The PDK used here is IHP SG13G2 with a modified .lib file: the timing, capacitance and power values were changed, while the .lef, .gds and wire RC files are unchanged. All results below are for the modified .lib, and differ from what the original PDK gives.

[config.mk]
export PLATFORM = ihp-sg13g2
export DESIGN_NAME = id_ex_pipe_reg
export DESIGN_NICKNAME = d
export VERILOG_FILES = /design/src/rtl/id_ex_pipe_reg.sv
export SDC_FILE = /design/constraint.sdc
export NUM_CORES = 1
export LEC_CHECK = 0
export ABC_AREA = 1
export BUFFER_PORTS_ARGS = -buffer_cell sg13g2_buf_4
export CAP_MARGIN = 20
export CORE_ASPECT_RATIO = 1.75
export CORE_MARGIN = 35
export CORE_UTILIZATION = 53
export CTS_BUF_LIST = sg13g2_buf_8
export CTS_CLUSTER_SIZE = 6
export DETAILED_ROUTE_END_ITERATION = 6
export LIB_FILES = /design/modified/sg13g2_stdcell_typ_1p20V_25C.lib
export PLACE_DENSITY = 0.89
export REMOVE_ABC_BUFFERS = 1
export SKIP_LAST_GASP = 1
export SYNTH_ARGS = -nofsm -noshare
export SYNTH_HDL_FRONTEND = slang
export SYNTH_SLANG_ARGS = --single-unit
[constraint.sdc]
create_clock -name clk -period 2.1 [get_ports clk]
set_input_delay 0.21 -clock clk [delete_from_list [all_inputs] [get_ports clk]]
set_output_delay 0.21 -clock clk [all_outputs]
set_load 0.05 [all_outputs]
[src/rtl/id_ex_pipe_reg.sv]
// ID/EX pipeline register: DEPTH chained slots with Tnew aging,
// hold/bubble/flush control and a hazard-unit lookup port.
module id_ex_pipe_reg #(
  parameter int DATA_W = 128,
  parameter int TNEW_W = 3,
  parameter int DEPTH = 1,
  parameter bit CLEAR_ON_BUBBLE = 1'b1
) (
  input  logic              clk,
  input  logic              reset,
  input  logic              flush,
  input  logic              hold,
  input  logic              bubble,
  input  logic              in_valid,
  input  logic [DATA_W-1:0] in_data,
  input  logic [4:0]        in_a1,
  input  logic [4:0]        in_a2,
  input  logic [4:0]        in_a3,
  input  logic              in_regwrite,
  input  logic              in_memwrite,
  input  logic [TNEW_W-1:0] in_tnew,
  output logic              out_valid,
  output logic [DATA_W-1:0] out_data,
  output logic [4:0]        out_a1,
  output logic [4:0]        out_a2,
  output logic [4:0]        out_a3,
  output logic              out_regwrite,
  output logic              out_memwrite,
  output logic [TNEW_W-1:0] out_tnew,
  input  logic [4:0]        q_addr,
  output logic              q_hit,
  output logic [TNEW_W-1:0] q_tnew,
  output logic [1:0]        q_slot,
  output logic [15:0]       bubble_cnt
);

  typedef struct packed {
    logic              valid;
    logic [DATA_W-1:0] data;
    logic [4:0]        a1;
    logic [4:0]        a2;
    logic [4:0]        a3;
    logic              regwrite;
    logic              memwrite;
    logic [TNEW_W-1:0] tnew;
  } slot_t;

  slot_t       slot_q [DEPTH];
  slot_t       slot_d [DEPTH];
  logic [15:0] cnt_q;
  logic [15:0] cnt_d;

  function automatic logic [TNEW_W-1:0] dec(
    input logic [TNEW_W-1:0] t
  );
    return (t != '0) ? t - TNEW_W'(1) : '0;
  endfunction

  always_comb begin
    cnt_d = cnt_q;
    for (int k = 0; k < DEPTH; k++) begin
      slot_d[k] = slot_q[k];
    end
    if (flush) begin
      for (int k = 0; k < DEPTH; k++) begin
        slot_d[k] = '0;
      end
    end else if (!hold) begin
      for (int k = 1; k < DEPTH; k++) begin
        slot_d[k]      = slot_q[k-1];
        slot_d[k].tnew = dec(slot_q[k-1].tnew);
      end
      if (in_valid && !bubble) begin
        slot_d[0].valid    = 1'b1;
        slot_d[0].data     = in_data;
        slot_d[0].a1       = in_a1;
        slot_d[0].a2       = in_a2;
        slot_d[0].a3       = in_a3;
        // writes to $0 are squashed at capture
        slot_d[0].regwrite = in_regwrite && (in_a3 != 5'd0);
        slot_d[0].memwrite = in_memwrite;
        slot_d[0].tnew     = dec(in_tnew);
      end else begin
        slot_d[0] = '0;
        if (!CLEAR_ON_BUBBLE) begin
          slot_d[0].data = slot_q[0].data;
        end
        cnt_d = cnt_q + 16'd1;
      end
    end
  end

  always_ff @(posedge clk or negedge reset) begin
    if (!reset) begin
      for (int k = 0; k < DEPTH; k++) begin
        slot_q[k] <= '0;
      end
      cnt_q <= '0;
    end else begin
      for (int k = 0; k < DEPTH; k++) begin
        slot_q[k] <= slot_d[k];
      end
      cnt_q <= cnt_d;
    end
  end

  // scan oldest to youngest so the youngest match wins
  always_comb begin
    q_hit  = 1'b0;
    q_tnew = '0;
    q_slot = '0;
    for (int k = DEPTH - 1; k >= 0; k--) begin
      if (slot_q[k].valid && slot_q[k].regwrite &&
          slot_q[k].a3 == q_addr && q_addr != 5'd0) begin
        q_hit  = 1'b1;
        q_tnew = slot_q[k].tnew;
        q_slot = 2'(k);
      end
    end
  end

  assign out_valid    = slot_q[DEPTH-1].valid;
  assign out_data     = slot_q[DEPTH-1].data;
  assign out_a1       = slot_q[DEPTH-1].a1;
  assign out_a2       = slot_q[DEPTH-1].a2;
  assign out_a3       = slot_q[DEPTH-1].a3;
  assign out_regwrite = slot_q[DEPTH-1].regwrite;
  assign out_memwrite = slot_q[DEPTH-1].memwrite;
  assign out_tnew     = slot_q[DEPTH-1].tnew;
  assign bubble_cnt   = cnt_q;

endmodule
[ihp-sg13g2_excerpts/config.mk]
# Some lines of ihp-sg13g2/config.mk
# The design's config.mk overrides what is set with ?=.
export DONT_USE_CELLS += \
sg13g2_lgcp_1 \
sg13g2_sighold \
sg13g2_slgcp_1 \
sg13g2_dfrbp_2
export MIN_ROUTING_LAYER    ?= Metal2
export MAX_ROUTING_LAYER    ?= Metal5
[ihp-sg13g2_excerpts/tech.lef]
# Some lines of ihp-sg13g2/lef/sg13g2_tech.lef
LAYER Metal1
  TYPE ROUTING ;
  DIRECTION HORIZONTAL ;
  PITCH 0.42 ;
  WIDTH 0.16 ;
END Metal1
LAYER Metal2
  TYPE ROUTING ;
  DIRECTION VERTICAL ;
  PITCH 0.48 ;
  WIDTH 0.20 ;
END Metal2
LAYER Metal3
  TYPE ROUTING ;
  DIRECTION HORIZONTAL ;
  PITCH 0.42 ;
  WIDTH 0.20 ;
END Metal3
LAYER Metal4
  TYPE ROUTING ;
  DIRECTION VERTICAL ;
  PITCH 0.48 ;
  WIDTH 0.20 ;
END Metal4
LAYER Metal5
  TYPE ROUTING ;
  DIRECTION HORIZONTAL ;
  PITCH 0.42 ;
  WIDTH 0.20 ;
END Metal5
# Some lines of ihp-sg13g2/lef/sg13g2_stdcell.lef
SITE CoreSite
  CLASS CORE ;
  SIZE 0.48 BY 3.78 ;
END CoreSite
[ihp-sg13g2_excerpts/setRC.tcl]
# Some lines of ihp-sg13g2/setRC.tcl
# Resistance in kohm and capacitance in pF, per um of wire. Final timing uses extracted values instead.
set_layer_rc -layer Metal2 -resistance 2.53519E-03 -capacitance 1.69121E-04
set_layer_rc -layer Metal3 -resistance 1.54329E-03 -capacitance 1.82832E-04
set_layer_rc -layer Metal4 -resistance 6.31424E-04 -capacitance 1.66454E-04
set_layer_rc -layer Metal5 -resistance 6.84051E-04 -capacitance 8.57431E-05
set_wire_rc -signal -resistance 2.07259E-03 -capacitance 1.73072E-04
set_wire_rc -clock -resistance 2.48603E-03 -capacitance 1.44812E-04
[ihp-sg13g2_excerpts/modified/cells.lib]
/* Modified .lib (not the original IHP SG13G2 values) */
/* An excerpt, not the whole library; the values are the modified ones that the flow read. Cells:
   for some kinds of gate, the type with the most instances after synthesis (run 1). It also covers
   part of the worst setup path after synthesis (run 1). Some of that path's arcs have their delay
   table, with only the index points near the path's slews and loads. Where several tables fit an
   arc's edges, the slowest sets its delay; tables that set no delay on this path are left out.
   Further tables are examples, with their first few index points only. Everything else is left out.
   */
/* /design/modified/sg13g2_stdcell_typ_1p20V_25C.lib (modified) */
library (sg13g2_stdcell_typ_1p20V_25C) {
  delay_model : table_lookup;
  capacitive_load_unit (1,pf);
  leakage_power_unit : "1pW";
  time_unit : "1ns";
  voltage_unit : "1V";
  nom_voltage : 1.2;
  power_lut_template (POWER_7x7ds1) {
    variable_1 : input_transition_time;
    variable_2 : total_output_net_capacitance;
  }
  lu_table_template (TIMING_DELAY_7x7ds1) {
    variable_1 : input_net_transition;
    variable_2 : total_output_net_capacitance;
  }
  power_lut_template (passive_POWER_7x1ds1) {
    variable_1 : input_transition_time;
  }
  cell (sg13g2_a221oi_1) {
    area : 14.5152;
    cell_leakage_power : 93.135;
    pin (Y) {
      direction : "output";
      function : "!((A1*A2)+(B1*B2)+C1)";
      max_capacitance : 0.3;
      timing () {
        related_pin : "A1";
        timing_sense : negative_unate;
        timing_type : combinational;
        cell_rise (TIMING_DELAY_7x7ds1) {
          index_1 ("0.0186, 0.0966, 0.174");
          index_2 ("0.001, 0.0234");
          values ( \
            "0.145234, 0.417996", \
            "0.183786, 0.459408", \
            "0.210543, 0.490624" \
          );
        }
      }
    }
    pin (A1) {
      direction : "input";
      capacitance : 0.00299622;
      rise_capacitance : 0.00297066;
      fall_capacitance : 0.00302177;
    }
    pin (A2) {
      direction : "input";
      capacitance : 0.00303249;
      rise_capacitance : 0.00308127;
      fall_capacitance : 0.00298373;
    }
    pin (B1) {
      direction : "input";
      capacitance : 0.00295378;
      rise_capacitance : 0.00294537;
      fall_capacitance : 0.00296218;
    }
    pin (B2) {
      direction : "input";
      capacitance : 0.0030508;
      rise_capacitance : 0.0031161;
      fall_capacitance : 0.0029855;
    }
    pin (C1) {
      direction : "input";
      capacitance : 0.00288446;
      rise_capacitance : 0.0029627;
      fall_capacitance : 0.00280621;
    }
  }
  cell (sg13g2_and2_1) {
    area : 9.072;
    cell_leakage_power : 103.208;
    pin (X) {
      direction : "output";
      function : "(A*B)";
      max_capacitance : 0.3;
    }
    pin (A) {
      direction : "input";
      capacitance : 0.00241543;
      rise_capacitance : 0.00241715;
      fall_capacitance : 0.0024137;
    }
    pin (B) {
      direction : "input";
      capacitance : 0.00240931;
      rise_capacitance : 0.00246002;
      fall_capacitance : 0.0023586;
    }
  }
  cell (sg13g2_and3_1) {
    area : 12.7008;
    pin (X) {
      direction : "output";
      function : "(A*B*C)";
      max_capacitance : 0.3;
      timing () {
        related_pin : "C";
        timing_sense : positive_unate;
        timing_type : combinational;
        cell_rise (TIMING_DELAY_7x7ds1) {
          index_1 ("0.174, 0.3294");
          index_2 ("0.001, 0.0234");
          values ( \
            "0.128334, 0.193408", \
            "0.154963, 0.222547" \
          );
        }
      }
    }
    pin (A) {
      direction : "input";
      capacitance : 0.00240893;
      rise_capacitance : 0.00240217;
      fall_capacitance : 0.00241569;
    }
    pin (B) {
      direction : "input";
      capacitance : 0.00238869;
      rise_capacitance : 0.0024287;
      fall_capacitance : 0.00234868;
    }
    pin (C) {
      direction : "input";
      capacitance : 0.00239636;
      rise_capacitance : 0.00244778;
      fall_capacitance : 0.00234493;
    }
  }
  cell (sg13g2_buf_1) {
    area : 7.2576;
    cell_leakage_power : 41.9205;
    pin (X) {
      direction : "output";
      function : "A";
      max_capacitance : 0.3;
      timing () {
        related_pin : "A";
        timing_sense : positive_unate;
        timing_type : combinational;
        cell_rise (TIMING_DELAY_7x7ds1) {
          index_1 ("0.0186, 0.0966, 0.174");
          index_2 ("0.001, 0.0234, 0.039");
          values ( \
            "0.0437368, 0.101477, 0.139824", \
            "0.0730174, 0.131321, 0.16973", \
            "0.0913334, 0.150286, 0.188622" \
          );
        }
      }
    }
    pin (A) {
      direction : "input";
      capacitance : 0.00242183;
      rise_capacitance : 0.00245322;
      fall_capacitance : 0.00239043;
    }
  }
  cell (sg13g2_dfrbpq_1) {
    area : 48.9888;
    cell_leakage_power : 183.786;
    pin (Q) {
      direction : "output";
      function : "IQ";
      max_capacitance : 0.3;
      timing () {
        related_pin : "CLK";
        timing_sense : non_unate;
        timing_type : rising_edge;
        cell_rise (TIMING_DELAY_7x7ds1) {
          index_1 ("0.0186, 0.0966");
          index_2 ("0.0234, 0.039, 0.0648");
          values ( \
            "0.194969, 0.233087, 0.296333", \
            "0.228538, 0.266758, 0.329688" \
          );
        }
      }
    }
    pin (CLK) {
      direction : "input";
      capacitance : 0.0034621;
      rise_capacitance : 0.00371169;
      fall_capacitance : 0.00317091;
      internal_power () {
        rise_power (passive_POWER_7x1ds1) {
          index_1 ("0.0186, 0.0966");
          values ( \
            "0.0206575, 0.0199351" \
          );
        }
      }
    }
    pin (D) {
      direction : "input";
      capacitance : 0.00177452;
      rise_capacitance : 0.00176191;
      fall_capacitance : 0.00178715;
    }
    pin (RESET_B) {
      direction : "input";
      capacitance : 0.00635832;
      rise_capacitance : 0.00637074;
      fall_capacitance : 0.00634798;
    }
    ff (IQ,IQN) {
      clear : "RESET_B'";
      clocked_on : "CLK";
      next_state : "D";
    }
  }
  cell (sg13g2_inv_1) {
    area : 5.4432;
    cell_leakage_power : 42.2121;
    pin (Y) {
      direction : "output";
      function : "!(A)";
      max_capacitance : 0.3;
      timing () {
        related_pin : "A";
        timing_sense : negative_unate;
        timing_type : combinational;
        cell_rise (TIMING_DELAY_7x7ds1) {
          index_1 ("0.0186, 0.0966");
          index_2 ("0.001, 0.0234, 0.039");
          values ( \
            "0.0191252, 0.0789541, 0.119167", \
            "0.0370451, 0.118462, 0.160278" \
          );
        }
      }
    }
    pin (A) {
      direction : "input";
      capacitance : 0.00349829;
      rise_capacitance : 0.00356142;
      fall_capacitance : 0.00343517;
    }
  }
  cell (sg13g2_nand2_1) {
    area : 7.2576;
    cell_leakage_power : 47.1224;
    pin (Y) {
      direction : "output";
      function : "!(A*B)";
      max_capacitance : 0.3;
      internal_power () {
        related_pin : "B";
        rise_power (POWER_7x7ds1) {
          index_1 ("0.0186, 0.0966");
          index_2 ("0.001, 0.0234, 0.039");
          values ( \
            "0.00270459, 0.00290915, 0.00287493", \
            "0.00249308, 0.00272041, 0.00272762" \
          );
        }
      }
    }
    pin (A) {
      direction : "input";
      capacitance : 0.00277049;
      rise_capacitance : 0.00281053;
      fall_capacitance : 0.00273045;
    }
    pin (B) {
      direction : "input";
      capacitance : 0.002859;
      rise_capacitance : 0.00297219;
      fall_capacitance : 0.00274579;
    }
  }
  cell (sg13g2_nand4_1) {
    area : 10.8864;
    pin (Y) {
      direction : "output";
      function : "!(A*B*C*D)";
      max_capacitance : 0.3;
      timing () {
        related_pin : "A";
        timing_sense : negative_unate;
        timing_type : combinational;
        cell_fall (TIMING_DELAY_7x7ds1) {
          index_1 ("0.0186, 0.0966, 0.174, 0.3294, 0.6408");
          index_2 ("0.001, 0.0234, 0.039");
          values ( \
            "0.0645707, 0.266917, 0.405348", \
            "0.0941107, 0.304536, 0.443485", \
            "0.114924, 0.342102, 0.481926", \
            "0.144713, 0.409991, 0.556771", \
            "0.188357, 0.517954, 0.686774" \
          );
        }
      }
    }
    pin (A) {
      direction : "input";
      capacitance : 0.00275619;
      rise_capacitance : 0.00278637;
      fall_capacitance : 0.002726;
    }
    pin (B) {
      direction : "input";
      capacitance : 0.00288993;
      rise_capacitance : 0.0029827;
      fall_capacitance : 0.00279714;
    }
    pin (C) {
      direction : "input";
      capacitance : 0.00290791;
      rise_capacitance : 0.00301288;
      fall_capacitance : 0.00280293;
    }
    pin (D) {
      direction : "input";
      capacitance : 0.00287937;
      rise_capacitance : 0.00299642;
      fall_capacitance : 0.00276232;
    }
  }
  cell (sg13g2_nor2b_1) {
    area : 9.072;
    cell_leakage_power : 72.9445;
    pin (Y) {
      direction : "output";
      function : "!(A+!B_N)";
      max_capacitance : 0.3;
    }
    pin (A) {
      direction : "input";
      capacitance : 0.00368358;
      rise_capacitance : 0.0037767;
      fall_capacitance : 0.00359047;
    }
    pin (B_N) {
      direction : "input";
      capacitance : 0.00285507;
      rise_capacitance : 0.00289312;
      fall_capacitance : 0.00281703;
    }
  }
  cell (sg13g2_nor2b_2) {
    area : 12.7008;
    pin (Y) {
      direction : "output";
      function : "!(A+!B_N)";
      max_capacitance : 0.6;
      timing () {
        related_pin : "A";
        timing_sense : negative_unate;
        timing_type : combinational;
        cell_rise (TIMING_DELAY_7x7ds1) {
          index_1 ("0.0966, 0.174, 0.3294");
          index_2 ("0.001, 0.0468, 0.078");
          values ( \
            "0.0569489, 0.22449, 0.324738", \
            "0.0684906, 0.261762, 0.363441", \
            "0.0845281, 0.325967, 0.438265" \
          );
        }
      }
    }
    pin (A) {
      direction : "input";
      capacitance : 0.00714628;
      rise_capacitance : 0.00734325;
      fall_capacitance : 0.00694932;
    }
    pin (B_N) {
      direction : "input";
      capacitance : 0.00337739;
      rise_capacitance : 0.00343353;
      fall_capacitance : 0.00332126;
    }
  }
  cell (sg13g2_nor3_2) {
    area : 16.3296;
    pin (Y) {
      direction : "output";
      function : "!(A+B+C)";
      max_capacitance : 0.6;
      timing () {
        related_pin : "C";
        timing_sense : negative_unate;
        timing_type : combinational;
        cell_rise (TIMING_DELAY_7x7ds1) {
          index_1 ("0.174, 0.3294, 0.6408");
          index_2 ("0.001, 0.0468");
          values ( \
            "0.0930081, 0.347927", \
            "0.114761, 0.413817", \
            "0.146196, 0.521598" \
          );
        }
      }
    }
    pin (A) {
      direction : "input";
      capacitance : 0.00725721;
      rise_capacitance : 0.00717433;
      fall_capacitance : 0.00734009;
    }
    pin (B) {
      direction : "input";
      capacitance : 0.00724727;
      rise_capacitance : 0.00724519;
      fall_capacitance : 0.00724933;
    }
    pin (C) {
      direction : "input";
      capacitance : 0.00702053;
      rise_capacitance : 0.00723637;
      fall_capacitance : 0.00680468;
    }
  }
  cell (sg13g2_o21ai_1) {
    area : 9.072;
    cell_leakage_power : 60.7872;
    pin (Y) {
      direction : "output";
      function : "!((A1+A2)*B1)";
      max_capacitance : 0.3;
      timing () {
        related_pin : "A1";
        timing_sense : negative_unate;
        timing_type : combinational;
        cell_rise (TIMING_DELAY_7x7ds1) {
          index_1 ("0.0186, 0.0966");
          index_2 ("0.001, 0.0234, 0.039");
          values ( \
            "0.0521364, 0.174429, 0.258168", \
            "0.0743717, 0.199705, 0.283664" \
          );
        }
      }
      internal_power () {
        related_pin : "B1";
        rise_power (POWER_7x7ds1) {
          index_1 ("0.0186, 0.0966");
          index_2 ("0.001, 0.0234");
          values ( \
            "0.00170888, 0.00222709", \
            "0.00155412, 0.00198893" \
          );
        }
      }
    }
    pin (A1) {
      direction : "input";
      capacitance : 0.00300068;
      rise_capacitance : 0.00308312;
      fall_capacitance : 0.00291824;
    }
    pin (A2) {
      direction : "input";
      capacitance : 0.00297313;
      rise_capacitance : 0.00313951;
      fall_capacitance : 0.00280676;
    }
    pin (B1) {
      direction : "input";
      capacitance : 0.00285657;
      rise_capacitance : 0.00293666;
      fall_capacitance : 0.00277648;
    }
  }
  cell (sg13g2_tielo) {
    area : 7.2576;
    cell_leakage_power : 21.4038;
    pin (L_LO) {
      direction : "output";
      function : "0";
    }
  }
  cell (sg13g2_xnor2_1) {
    area : 14.5152;
    pin (Y) {
      direction : "output";
      function : "!(A^B)";
      max_capacitance : 0.3;
      timing () {
        related_pin : "B";
        timing_sense : positive_unate;
        timing_type : combinational;
        when : "A";
        cell_fall (TIMING_DELAY_7x7ds1) {
          index_1 ("0.0186, 0.0966, 0.174");
          index_2 ("0.001, 0.0234, 0.039");
          values ( \
            "0.0726593, 0.164822, 0.22908", \
            "0.104998, 0.199597, 0.264078", \
            "0.125995, 0.221764, 0.286222" \
          );
        }
      }
    }
    pin (A) {
      direction : "input";
      capacitance : 0.0062964;
      rise_capacitance : 0.00633358;
      fall_capacitance : 0.00625923;
    }
    pin (B) {
      direction : "input";
      capacitance : 0.00569891;
      rise_capacitance : 0.00572276;
      fall_capacitance : 0.00567505;
    }
  }
  cell (sg13g2_xor2_1) {
    area : 14.5152;
    cell_leakage_power : 88.7122;
    pin (X) {
      direction : "output";
      function : "(A^B)";
      max_capacitance : 0.3;
    }
    pin (A) {
      direction : "input";
      capacitance : 0.0064347;
      rise_capacitance : 0.00651129;
      fall_capacitance : 0.00635811;
    }
    pin (B) {
      direction : "input";
      capacitance : 0.00575188;
      rise_capacitance : 0.00584278;
      fall_capacitance : 0.00566098;
    }
  }
}
The following results are with the modified .lib, not the original.
Word-level counts from Yosys, hierarchy flattened
Cells that the tools add are included.
W data, S select, Z words.
{ "classes": {"bitwise": 3, "n_mux": 6, "reduce_logical": 10, "addsub": 2, "n_eq_ne": 2} }
{ "op_table": {"columns": ["operator", "count"], "rows": [
  ["$mux W149", 3],
  ["$add A16 B1 Y16 const B", 1],
  ["$reduce_bool A5 Y1", 2],
  ["$mux W3", 2],
  ["$eq A5 B5 Y1", 1],
  ["$logic_and A1 B1 Y1", 5],
  ["$not A1 Y1", 3],
  ["$reduce_and A3 Y1", 1],
  ["$reduce_bool A3 Y1", 1],
  ["$sub A3 B1 Y3 const B", 1],
  ["$ne A2 B2 Y1 const B", 1],
  ["$logic_not A1 Y1", 1],
  ["$mux W1", 1]
]} }
{ "word_totals": {"reg_bits": 165, "inputBits": 159, "out_inout_bits": 171} }

Depth between registers and ports, before layout
Gate-level depths: netlist (run 1).
{ "depth": {"ltp_word": 5, "depth_mapped": 8, "depth_no_buf": 8} }

Worst setup path after synthesis (run 1)
Ideal clock, no wire load.
{ "synth_timing": {"path_kind": "register -> register", "start": "register cnt_q[1], in the netlist bubble_cnt[1]", "end": "register cnt_q[15], in the netlist bubble_cnt[15]", "n_path_buf": 0, "setup_time_ns": 0.114, "slack_ns": 0.556, "path_stages_with_launch": 8, "t_arrival_ns": 1.430, "cell_sequence": "dfrbpq_1 -> and3_1 -> nand4_1 -> nor2b_2 -> nand4_1 -> nor3_2 -> nand4_1 -> xnor2_1"} }
{ "synth_via": {"elab_chain_cells": 1} }
{ "synth_lines": {"columns": ["item", "line", "rtl"], "rows": [
  ["start: declaration", "50", "logic [15:0] cnt_q;"],
  ["start signal: assignment", "103", "cnt_q <= cnt_d;"],
  ["$add A16 B1 Y16", "88", "cnt_d = cnt_q + 16'd1;"]
]} }
Every way passes these cells.
A chain may end at the register's enable or synchronous reset.

Worst setup path in the final report (run 1)
{ "layout_timing": {"start": "register cnt_q[1], in the netlist bubble_cnt[1]", "end": "register cnt_q[14], in the netlist bubble_cnt[14]"} }
The elaborated chain is that of the path after synthesis.

The excerpt's cells in the synthesized netlist (run 1)
{ "synth_cell_usage": {"columns": ["cell", "count", "total_area_um2"], "rows": [
  ["dfrbpq_1", 165, 8083.2],
  ["nand2_1", 156, 1132.2],
  ["inv_1", 154, 838.3],
  ["o21ai_1", 152, 1378.9],
  ["buf_1", 34, 246.8],
  ["xor2_1", 9, 130.6],
  ["xnor2_1", 8, 116.1],
  ["nor2b_1", 6, 54.4],
  ["nand4_1", 3, 32.7],
  ["and2_1", 3, 27.2],
  ["nor3_2", 2, 32.7],
  ["nor2b_2", 2, 25.4],
  ["a221oi_1", 1, 14.5],
  ["and3_1", 1, 12.7],
  ["tielo", 1, 7.3],
  ["other types (6)", 15, 137.9],
  ["all cells", 712, 12270.8]
]} }

Cell delays on the worst setup path before layout (run 1)
Ideal clock, no wire load.
{ "synth_launch": {"path_kind": "register -> register", "launch_clk_at_ns": 0.0000} }
{ "synth_path_arcs": {"columns": ["cell", "pins", "edges", "input_slew_ns", "fanout", "load_pF", "arc_delay_ns"], "rows": [
  ["dfrbpq_1", "CLK -> Q", "rise -> rise", 0.0000, 4, 0.0619, 0.2813],
  ["and3_1", "C -> X", "rise -> rise", 0.2266, 3, 0.0087, 0.1601],
  ["nand4_1", "A -> Y", "rise -> fall", 0.0495, 1, 0.0070, 0.1308],
  ["nor2b_2", "A -> Y", "fall -> rise", 0.1538, 3, 0.0110, 0.1064],
  ["nand4_1", "A -> Y", "rise -> fall", 0.0934, 3, 0.0153, 0.2269],
  ["nor3_2", "C -> Y", "fall -> rise", 0.2457, 5, 0.0180, 0.2053],
  ["nand4_1", "A -> Y", "rise -> fall", 0.1944, 2, 0.0080, 0.1917],
  ["xnor2_1", "B -> Y", "fall -> fall", 0.1674, 1, 0.0018, 0.1276]
]} }
{ "synth_capture": {"t_arrival_ns": 1.4302, "t_required_ns": 1.9865, "slack_ns": 0.5562} }

The following results are with the modified .lib, not the original.
==> summary.txt, run 1 <==
Run status
  • Status: complete, but fails checks
  • Failing checks: max-fanout violations

Power
  • Clock share of power: 0.229
  • Sequential power share: 0.699
  • Int Pwr: 10,400 uW
  • Power per cell area: 646 mW/mm^2
  • Maximum VDD drop: ~15 mV
  • Power share of the combinational group: 0.072
  • Leak: 0.175 uW
  • Sw Pwr: 1600 uW
  • Sw Share: 0.134

Final layout
  • Synth-to-Final Area Change: 51.0%
  • Finished Layout Cells: 1,138
  • Share of layout cells above drive strength 1: 0.337
  • Leading cell types in the layout, fill and taps excluded: buf_4, dfrbpq_1, inv_1, nand2_1, o21ai_1
  • N_diodes: 0
  • Final Cell Area: 0.0185 mm^2
  • Most common cell after layout, fill and taps aside: buf_4
  • Nets@finish: about 1,300

Synth
  • Syn_area_per_cell: 17.2 um^2
  • Synth Flop Type: dfrbpq_1
  • Share of the synthesized area in the top cell type: 0.659
  • Sequential share of the synthesized area: 0.659
  • Synth top area cells: dfrbpq_1, o21ai_1, nand2_1
  • Yosys warnings: 1
  • Largest area contributor in the netlist: dfrbpq_1
  • Unique cell type count in the Yosys netlist: 21
  • Cell count after synthesis: 712
  • Mapped cell area: between 0.01 and 0.015 mm^2
  • Synthesized flop and latch total: between 150 and 200

Route
  • Total number of vias: 6,372
  • Final wirelength: between 30,000 and 40,000 um
  • DR iter-0 viols: 453
  • Drt pass-1 iters: 4
  • Routed Antenna Nets: 0
  • DRC Markers: 0
  • Vias/cell: 5.60
  • Avg WL per Cell: 34.5 um

Timing
  • Clock period minus worst slack: 1.74 ns
  • Final number of hold-violating endpoints: 0
  • Max_slew headroom: 0.881
  • Clk_skew: just over 0.01 ns
  • Slew Viols, Final: 0
  • PnR worst setup slack: 0.364 ns
  • Final setup TNS: 0 ns
  • Fmax: 576 MHz
  • Slew @ Worst Pin: 0.297 ns
  • RSZ-0062 raised after global routing: false
  • Final period utilization: 0.827
  • Pins over their fanout limit: 1
  • Final Hold Slack: 0.0903 ns
  • Final setup vio count: 0

Critical path
  • Kind of cell adding the most delay to the critical path: simple AND/OR/NAND/NOR gates
  • Worst r2r src: bubble_cnt[1]
  • Worst Path Max Fanout: 5
  • CP Data Arrival Time: between 1.5 and 2 ns
  • CP Class: reg2reg
  • CP dominant cell by count: nand4_1
  • Worst r2r dst: bubble_cnt[14]
  • Max stage delay on crit path: 0.28 ns
  • Crit path required time: 2.26 ns
  • R2R depth: 8
  • WP buf/inv: 0
  • CP startpoint kind: flip-flop
  • Slowest CP cell: nand4_1
  • CP endpoint kind: flip-flop
  • Cells along the critical path: and3_1, nand4_1, nor2b_2, nand4_1, nor3_2, nand3_1, o21ai_1, and2_1
  • R2r setup slk: 0.36 ns

Clocking
  • Clk sinks: 165
  • CTS root buffer: buf_8
  • CTS buffer count: 49
  • Worst-path clk slew: 0.03 ns
  • Clock buffer depth: 3
  • CTS tree: done
  • PostCTS Resize Cnt: 0
  • Post CTS Setup Buffer Count: 0
  • H-tree Lvls: 5
  • Clock Latency Late Sink: around 0.27 ns
  • Hold_buf cts: 0

Die
  • Core area: between 0.02 and 0.025 mm^2
  • Std-Cell Rows: 52
  • Chip width: 185 um
  • # Taps: 0
  • Die height: 271 um
  • Ports: 330
  • Initial core utilization: 0.544
  • Die area: 0.0502 mm^2

Global route
  • Antenna violations before repair: 0
  • First-pass GRT wire length: approximately 55,000 um
  • Vias in the first global route: approximately 6,400
  • Total gr overflow: 0
  • Largest net degree at the start of global routing: 17
  • Total track usage: 0.103

Hold path
  • Min-Delay Endpoint: out_data[7]
  • Hold Crit Depth: 3
  • Hold Path Class: in2reg
  • Worst hold start: in_data[7]

Placement
  • Inst Count DP: approximately 1,100
  • IO Port Bufs: 327
  • Post-Place Cell Area: 0.0174 mm^2
  • Gpl congestion: around 0.58
  • DP HPWL: 32,200 um
  • Dpl ws: 0.376 ns

Flow run
  • Max-Cap Viols: 0
area by class of cell:
cell class | instances | area, um^2
clock inverters | 5 | 27.2
inverters | 154 | 838
flip-flops and latches | 165 | 8080
multi-input cells | 358 | 3100
repair buffers | 405 | 5320
fillers | 755 | 4020
tie cells | 2 | 14.5
clock buffers | 49 | 1160
state kept, by name (all words and copies together) (netlist names):
register / flops
out_a3: 5
out_a1: 5
out_a2: 5
out_tnew: 3
bubble_cnt: 16
out_data: 128
out_valid: 1
out_regwrite: 1
out_memwrite: 1
power groups by stage:
stage                     logic [uW]  clock network (uW)  registers [uW]
final                            859                2740            8370
after global placement           844                   0            8420
after floorplan                  166                   0            8640
after detailed placement         857                   0            8420
after global routing             909                2880            8370
after CTS                        867                2750            8360
worst max path at each step:
stage / to / start / cells past startpoint / slack, ns
floorplan: out_valid / hold / 6 / -3.44
global placement: bubble_cnt[15] / in_valid / 8 / 0.44
detailed placement: bubble_cnt[15] / in_valid / 8 / 0.38
CTS: bubble_cnt[14] / bubble_cnt[1] / 8 / 0.42
global route: bubble_cnt[14] / bubble_cnt[1] / 8 / 0.26
finish: bubble_cnt[14] / bubble_cnt[1] / 8 / 0.36
metrics by stage:
| step | power, uW | util |
|---|---|---|
| 6_report | 12000 | 0.822 |
| 5_1_grt | 12200 | 0.822 |
| 4_1_cts | 12000 | 0.822 |
| 3_5_place_dp | 9280 | 0.769 |
| 3_3_place_gp | 9260 | 0.769 |
| 2_1_floorplan | 8810 | - |
metal layers:
metal	GRT usage	up-vias	wire length, um
Metal3	0.142	248	15600
Metal1	-	3169	-
Metal5	0	-	3
Metal4	0.0122	2	2450
Metal2	0.272	2953	21200
worst min-delay path, cell delays in order:
cell     delay (ns)
buf_4          0.05
inv_1          0.03
o21ai_1        0.04
cells in the mapped netlist, drive strengths merged (2+ instances only):
master	number
nor3	4
nand3	4
nand2	156
nand4	3
dfrbpq	165
xor2	9
o21ai	152
buf	34
inv	154
nor2	3
nor2b	8
nand2b	3
nor4	2
and2	3
xnor2	8
logic make-up (layout without fill, tap and decap cells):
family                    Yosys count  after routing  share of synthesized area
AOI/OAI and AO/OA                 154            154                      0.115
and+or+nand+nor                   187            187                      0.118
buffers and inverters             188            613                     0.0884
other                               1              2                   0.000591
DFF                               165            165                      0.659
xor gates and xnor gates           17             17                     0.0201
Power figures use the tool's default switching activity.
==> run 2: changes to the inputs <==
--- a/config.mk
+++ b/config.mk
@@ -5,17 +5,17 @@
 export SDC_FILE = /design/constraint.sdc
 export NUM_CORES = 1
 export LEC_CHECK = 0
-export ABC_AREA = 1
+export ABC_AREA = 0
 export BUFFER_PORTS_ARGS = -buffer_cell sg13g2_buf_4
 export CAP_MARGIN = 20
 export CORE_ASPECT_RATIO = 1.75
 export CORE_MARGIN = 35
-export CORE_UTILIZATION = 53
+export CORE_UTILIZATION = 48
 export CTS_BUF_LIST = sg13g2_buf_8
 export CTS_CLUSTER_SIZE = 6
 export DETAILED_ROUTE_END_ITERATION = 6
 export LIB_FILES = /design/modified/sg13g2_stdcell_typ_1p20V_25C.lib
-export PLACE_DENSITY = 0.89
+export PLACE_DENSITY = 0.83
 export REMOVE_ABC_BUFFERS = 1
 export SKIP_LAST_GASP = 1
 export SYNTH_ARGS = -nofsm -noshare
==> constraint.sdc (replaced) <==
create_clock -name clk -period 1.6 [get_ports clk]
set_input_delay 0.16 -clock clk [delete_from_list [all_inputs] [get_ports clk]]
set_output_delay 0.16 -clock clk [all_outputs]
set_load 0.05 [all_outputs]
The following results are with the modified .lib, not the original.
==> run 2 against run 1 <==
Net effect:
- the flow still finishes with violations (max-fanout violations)
- clock skew down 0.0079 ns
- final area down 3.5%
- first-iteration DRC count down 19%
- utilization down 5.9 points
- largest cell class unchanged
==> summary.txt, run 2 <==
Power
  • Leak: 0.208 uW (+19%)
  • Sw Pwr: 1940 uW (+21%)
  • Power per cell area: 862 mW/mm^2 (+34%)
  • Sw Share: 0.126 (-0.00774)
  • Sequential power share: 0.707 (+0.008)
  • Int Pwr: 13,500 uW (+30%)
  • Final Power: 15,400 uW (+29%)
  • Power share of the combinational group: 0.062 (-0.010)
  • Clock share of power: 0.231 (+0.002)
  • Maximum VDD drop: 20.1 mV (+38%)

Critical path
  • Slowest CP cell: nor3_1
  • WP buf/inv: 1 (+1)
  • Worst Path Max Fanout: 4 (-1)
  • Kind of cell adding the most delay to the critical path: simple AND/OR/NAND/NOR gates
  • CP startpoint kind: flip-flop
  • Crit path required time: 1.44 ns (-0.82 ns)
  • CP endpoint kind: output port
  • CP Data Arrival Time: 1.19 ns (-0.71 ns)
  • CP Class: reg2out
  • Max stage delay on crit path: 0.24 ns (-0.04 ns)
  • Cells along the critical path: or4_1, a21oi_1, nor3_1, and2_1, buf_4

Final layout
  • Synth-to-Final Area Change: 54.2%
  • FILL cells: 884 (+17%)
  • Seq. cell area: 0.00808 mm^2 (unchanged)
  • Share of layout cells above drive strength 1: 0.388 (+0.0504)
  • Nets@finish: 1,159 (-10%)
  • Leading cell types in the layout, fill and taps excluded: buf_4, dfrbpq_1, inv_1, a22oi_1, buf_1
  • Multi-input gate area: 0.00240 mm^2 (-23%)
  • Largest register FFs: 128 (unchanged)
  • Most common cell after layout, fill and taps aside: buf_4
  • N_diodes: 0 (unchanged)

Clocking
  • Clk sinks: 165 (unchanged)
  • CTS tree: done
  • Hold_buf cts: 0 (unchanged)
  • Worst-path clk slew: 0.02 ns (about the same)
  • Clock Latency Late Sink: 0.26 ns (about the same)
  • CTS buffer count: 49 (unchanged)
  • Clock buffer depth: 3 (unchanged)
  • PostCTS Resize Cnt: 0 (unchanged)
  • H-tree Lvls: 5 (unchanged)
  • CTS root buffer: buf_8
  • Post CTS Setup Buffer Count: 0 (unchanged)

Global route
  • Total track usage: 0.0964 (-0.00646)
  • Total gr overflow: 0 (unchanged)
  • Largest net degree at the start of global routing: 17 (unchanged)
  • First-pass GRT wire length: 53,400 um (-2.4%)
  • Vias in the first global route: 5,952 (-6.4%)
  • Antenna violations before repair: 0 (unchanged)

Run status
  • Failing checks: max-fanout violations
  • Status: complete, but fails checks

Route
  • Avg WL per Cell: 38.3 um (+11%)
  • DRC Markers: 0 (unchanged)
  • Metal2 wire length: 21,700 um (+2.4%)
  • Final wirelength: 38,500 um (-2.1%)
  • Metal3 WL post-DR: 15,300 um (-1.9%)
  • Routed Antenna Nets: 0 (unchanged)
  • Total number of vias: 5,827 (-8.6%)
  • Metal4 WL: 1420 um (-42%)
  • DR iter-0 viols: 368 (-19%)
  • Drt pass-1 iters: 4 (unchanged)
  • Vias/cell: 5.81 (+3.8%)

Timing
  • Final number of hold-violating endpoints: 0 (unchanged)
  • Final period utilization: 0.843
  • Max_slew headroom: 0.893 (+0.0116)
  • Pins over their fanout limit: 1 (unchanged)
  • RSZ-0062 raised after global routing: false
  • Final setup TNS: 0 ns (unchanged)
  • Slew @ Worst Pin: 0.268 ns (-0.0292 ns)
  • Clk_skew: 0.00230 ns (-0.00791 ns)
  • Clock period minus worst slack: approximately 1.3 ns
  • Final setup vio count: 0 (unchanged)
  • Fmax: 741 MHz
  • Slew Viols, Final: 0 (unchanged)
  • Final Hold Slack: 0.0510 ns (-0.0393 ns)

Die
  • Die area: 0.0517 mm^2 (+3.0%)
  • Chip width: 188 um (+1.3%)
  • Std-Cell Rows: 53 (+1.9%)
  • Ports: 330 (unchanged)
  • # Taps: 0 (unchanged)
  • Die height: 276 um (+1.6%)
  • Initial core utilization: 0.494 (-0.0498)
  • Core area: 0.0235 mm^2 (+4.1%)

Hold path
  • Hold Path Class: in2reg

Placement
  • DP HPWL: 32,000 um (-0.63%)
  • IO Port Bufs: 327 (unchanged)
  • Gpl congestion: 0.614 (+5.1%)

Synth
  • Syn_area_per_cell: 20.3 um^2 (+18%)
  • Synth top area cells: dfrbpq_1, a22oi_1, inv_1
  • Post-synth top cells: dfrbpq_1, inv_1, a22oi_1
  • Largest area contributor in the netlist: dfrbpq_1
  • Synth Flop Type: dfrbpq_1
  • Synthesized flop and latch total: 165 (unchanged)
  • Most frequent cell after synthesis: dfrbpq_1
  • Unique cell type count in the Yosys netlist: 26 (+24%)
  • Sequential share of the synthesized area: 0.697 (+0.0385)
  • Share of the synthesized area in the top cell type: 0.697 (+0.0385)
  • Mapped cell area: 0.0116 mm^2 (-5.5%)
  • Yosys warnings: 1 (unchanged)
  • Cell count after synthesis: 572 (-20%)

Flow run
  • Max-Cap Viols: 0 (unchanged)
==> run 2: cell type report <==
class	count	share of cell area
clock buffer	49	0.0646
clock inverter	5	0.00152
inverter	147	0.0447
multi-input combinational	221	0.134
sequential	165	0.452
tie	2	0.000811
timing repair buffer	414	0.303
==> run 2: power groups by stage <==
stage          registers, uW  logic (uW)  clock network, uW
3_5_place_dp           11000         952                  0
5_1_grt                10900        1010               3750
2_1_floorplan          11200         167                  0
6_report               10900         951               3570
3_3_place_gp           11000         935                  0
4_1_cts                10900         959               3590
==> run 2: routing by layer <==
| metal | GRT usage | share of wire |
|---|---|---|
| Metal3 | 0.135 | 0.40 |
| Metal4 | 0.00209 | 0.037 |
| Metal2 | 0.263 | 0.56 |
| Metal5 | 0 | 0.00018 |
==> run 2: cells by family (layout without fill, tap and decap cells) <==
family,after synthesis,count (layout),synth area share
simple gates,50,50,0.0402
xor+xnor,20,20,0.0250
buf+inv,185,615,0.0961
other cells,1,2,0.000626
flops,165,165,0.697
compound gates,151,151,0.141
==> run 2: path summary, 6_finish.rpt <==
path	depth (start not counted)	end	slack (ns)	startpoint
worst min register to register	1	bubble_cnt[15]	0.26	bubble_cnt[15]
worst max register to register	4	bubble_cnt[13]	0.53	bubble_cnt[1]
worst max-delay path	5	q_tnew[1]	0.25	out_a3[4]
worst min-delay path	3	out_tnew[2]	0.05	in_tnew[2]
min in group asynchronous	2	out_data[4]	0.20	reset
max in group asynchronous	4	out_data[102]	0.95	reset
==> run 2: through the flow <==
step                      instances  setup slack (ns)   util  instance area (um^2)
after floorplan                 535             -2.51      -                 11300
after global placement          949             0.446  0.712                 16700
after detailed placement        949             0.390  0.712                 16700
after CTS                      1003             0.223  0.763                 17900
after global routing           1003             0.154  0.763                 17900
final                          1003             0.251  0.763                 17900
==> run 2: worst register-to-register path, delay by kind of cell (launching register included) <==
kind / cells / stage delay, ns
xor gates and xnor gates: 1 / 0.14
and+or+nand+nor: 3 / 0.62
DFF: 1 / 0.20
==> run 3: changes to the inputs <==
==> constraint.sdc (replaced) <==
create_clock -name clk -period 1.35 [get_ports clk]
set_input_delay 0.135 -clock clk [delete_from_list [all_inputs] [get_ports clk]]
set_output_delay 0.135 -clock clk [all_outputs]
set_load 0.05 [all_outputs]
The following results are with the modified .lib, not the original.
==> run 3 against run 2 <==
Net effect:
- die area unchanged
- final cell count about the same
- the flow still finishes with violations (max-fanout violations)
- register-to-register slack worse by 0.26 ns
==> summary.txt, run 3 (synthesized netlist as in run 2, its figures left out) <==
Route
  • DR iter-0 viols: 412 (+12%)
  • Drt pass-1 iters: 5 (+1)
  • Total number of vias: 6,067 (+4.1%)
  • Metal3 WL post-DR: 15,800 um (+3.2%)
  • Metal2 wire length: 22,400 um (+3.2%)
  • Routed Antenna Nets: 0 (unchanged)
  • Avg WL per Cell: 39.7 um (+3.5%)
  • Vias/cell: 6.04 (+4.0%)
  • DRC Markers: 0 (unchanged)
  • Final wirelength: 39,900 um (+3.6%)
  • Metal4 WL: 1620 um (+14%)

Clocking
  • Clock buffer depth: 3 (unchanged)
  • Post CTS Setup Buffer Count: 0 (unchanged)
  • Clk sinks: 165 (unchanged)
  • Clock Latency Late Sink: 0.27 ns (about the same)
  • CTS root buffer: buf_8
  • CTS tree: done
  • H-tree Lvls: 5 (unchanged)
  • Hold_buf cts: 0 (unchanged)
  • Worst-path clk slew: 0.03 ns (about the same)
  • CTS buffer count: 49 (unchanged)

Placement
  • DP HPWL: 32,100 um (+0.14%)
  • Gpl congestion: 0.613 (-0.23%)
  • Post-Place Cell Area: 0.0167 mm^2 (+0.11%)
  • IO Port Bufs: 327 (unchanged)
  • Inst Count DP: 950 (+0.11%)

Power
  • Maximum VDD drop: 19.3 mV (-3.8%)
  • Power per cell area: 1020 mW/mm^2 (+19%)
  • Clock share of power: 0.233 (+0.002)
  • Final Power: 18,300 uW (+19%)
  • Leak: 0.207 uW (-0.76%)
  • Sequential power share: 0.705 (-0.002)
  • Sw Share: 0.129 (+0.00267)
  • Sw Pwr: 2360 uW (+21%)
  • Power share of the combinational group: 0.062 (about the same)
  • Int Pwr: 16,000 uW (+19%)

Die
  • Ports: 330 (unchanged)
  • Die height: 276 um (unchanged)
  • # Taps: 0 (unchanged)
  • Initial core utilization: 0.494 (unchanged)
  • Core area: 0.0235 mm^2 (unchanged)
  • Chip width: 188 um (unchanged)
  • Std-Cell Rows: 53 (unchanged)
  • Die area: 0.0517 mm^2 (unchanged)

Critical path
  • Slowest CP cell: dfrbpq_1
  • CP Data Arrival Time: 1.13 ns (-0.06 ns)
  • Worst Path Max Fanout: 4 (unchanged)
  • CP endpoint kind: output port
  • Crit path required time: 1.22 ns (-0.22 ns)
  • Kind of cell adding the most delay to the critical path: simple AND/OR/NAND/NOR gates
  • WP buf/inv: 1 (unchanged)
  • CP startpoint kind: flip-flop
  • CP Class: reg2out
  • Cells along the critical path: xnor2_1, nand3_1, nor3_2, and2_1, buf_4
  • Max stage delay on crit path: 0.21 ns (-0.03 ns)

Timing
  • Final period utilization: 0.940
  • Clock period minus worst slack: 1.27 ns
  • Final setup vio count: 0 (unchanged)
  • Max_slew headroom: 0.889 (-0.00439)
  • Slew @ Worst Pin: 0.279 ns (+0.0110 ns)
  • Final number of hold-violating endpoints: 0 (unchanged)
  • Fmax: 788 MHz
  • Slew Viols, Final: 0 (unchanged)
  • Pins over their fanout limit: 1 (unchanged)
  • Clk_skew: 0.00608 ns (+0.00377 ns)
  • RSZ-0062 raised after global routing: false

Run status
  • Failing checks: max-fanout violations
  • Status: complete, but fails checks

Global route
  • Vias in the first global route: 6,005 (+0.89%)
  • Largest net degree at the start of global routing: 17 (unchanged)
  • Antenna violations before repair: 0 (unchanged)
  • First-pass GRT wire length: 55,500 um (+3.8%)
  • Total track usage: 0.100 (+0.00386)
  • Total gr overflow: 0 (unchanged)

Final layout
  • Final Cell Area: 0.0179 mm^2 (+0.17%)
  • Largest register FFs: 128 (unchanged)
  • Share of layout cells above drive strength 1: 0.390 (+0.00260)
  • Synth-to-Final Area Change: 54.5%
  • Finished Layout Cells: 1,004 (+0.10%)
  • Leading cell types in the layout, fill and taps excluded: buf_4, dfrbpq_1, inv_1, a22oi_1, buf_1
  • N_diodes: 0 (unchanged)
  • Most common cell after layout, fill and taps aside: buf_4
  • Nets@finish: 1,160 (+0.086%)

Hold path
  • Hold Path Class: in2reg

Flow run
  • Max-Cap Viols: 0 (unchanged)
[run 3: per-layer routing]
| layer | vias to the layer above | track usage | share of wire |
|---|---|---|---|
| Metal1 | 2909 | - | - |
| Metal2 | 2926 | 0.276 | 0.56 |
| Metal3 | 230 | 0.140 | 0.40 |
| Metal4 | 2 | 0 | 0.041 |
| Metal5 | - | 0 | 0 |
[run 3: path summary, 6_finish.rpt]
check / end / startpoint / slack, ns / cells past startpoint
max in group asynchronous: out_data[73] / reset / 0.79 / 3
min in group asynchronous: out_data[83] / reset / 0.19 / 2
worst max register to register: bubble_cnt[12] / bubble_cnt[0] / 0.27 / 4
worst min-delay path: out_tnew[2] / in_tnew[2] / 0.03 / 3
worst min register to register: bubble_cnt[15] / bubble_cnt[15] / 0.26 / 1
worst max-delay path: q_tnew[0] / out_a3[4] / 0.08 / 5
[run 3: timing repair]
| action | 4_1_cts | 5_1_grt |
|---|---|---|
| resized for setup | 1 | 1 |
| setup endpoints to repair | 3 | 3 |
| gates cloned | 0 | 0 |
| pin swaps | 0 | 2 |
[run 3: per-stage QoR]
step | utilization | setup slack, ns | setup TNS (ns) | hold WS, ns
global placement | 0.713 | 0.272 | 0 | 0.252
floorplan | - | -2.73 | -399.21 | 0.220
CTS | 0.764 | 0.0276 | 0 | 0.0179
finish | 0.764 | 0.0805 | 0 | 0.0347
detailed placement | 0.713 | 0.220 | 0 | 0.255
global route | 0.764 | 0.0105 | 0 | 0.0219
[run 3: tightest hold or removal path, delay by kind of cell]
kind / cells / cell delay, ns
buffers and inverters: 1 / 0.05
AOI/OAI and AO/OA: 2 / 0.08
[run 3: area by class of cell]
type                       instances  area (um^2)
clock buffer                      49         1160
clock inverter                     5         27.2
fill                             889         5540
inverter                         147          800
multi-input combinational        221         2410
sequential                       165         8080
tie                                2         14.5
timing repair buffer             415         5430
[run 3: power by group through the flow]
stage	clock (uW)	sequential (uW)	combinational [uW]
floorplan	0	13300	197
global placement	0	13000	1120
detailed placement	0	13000	1130
CTS	4300	12900	1140
global route	4490	12900	1200
finish	4280	12900	1140
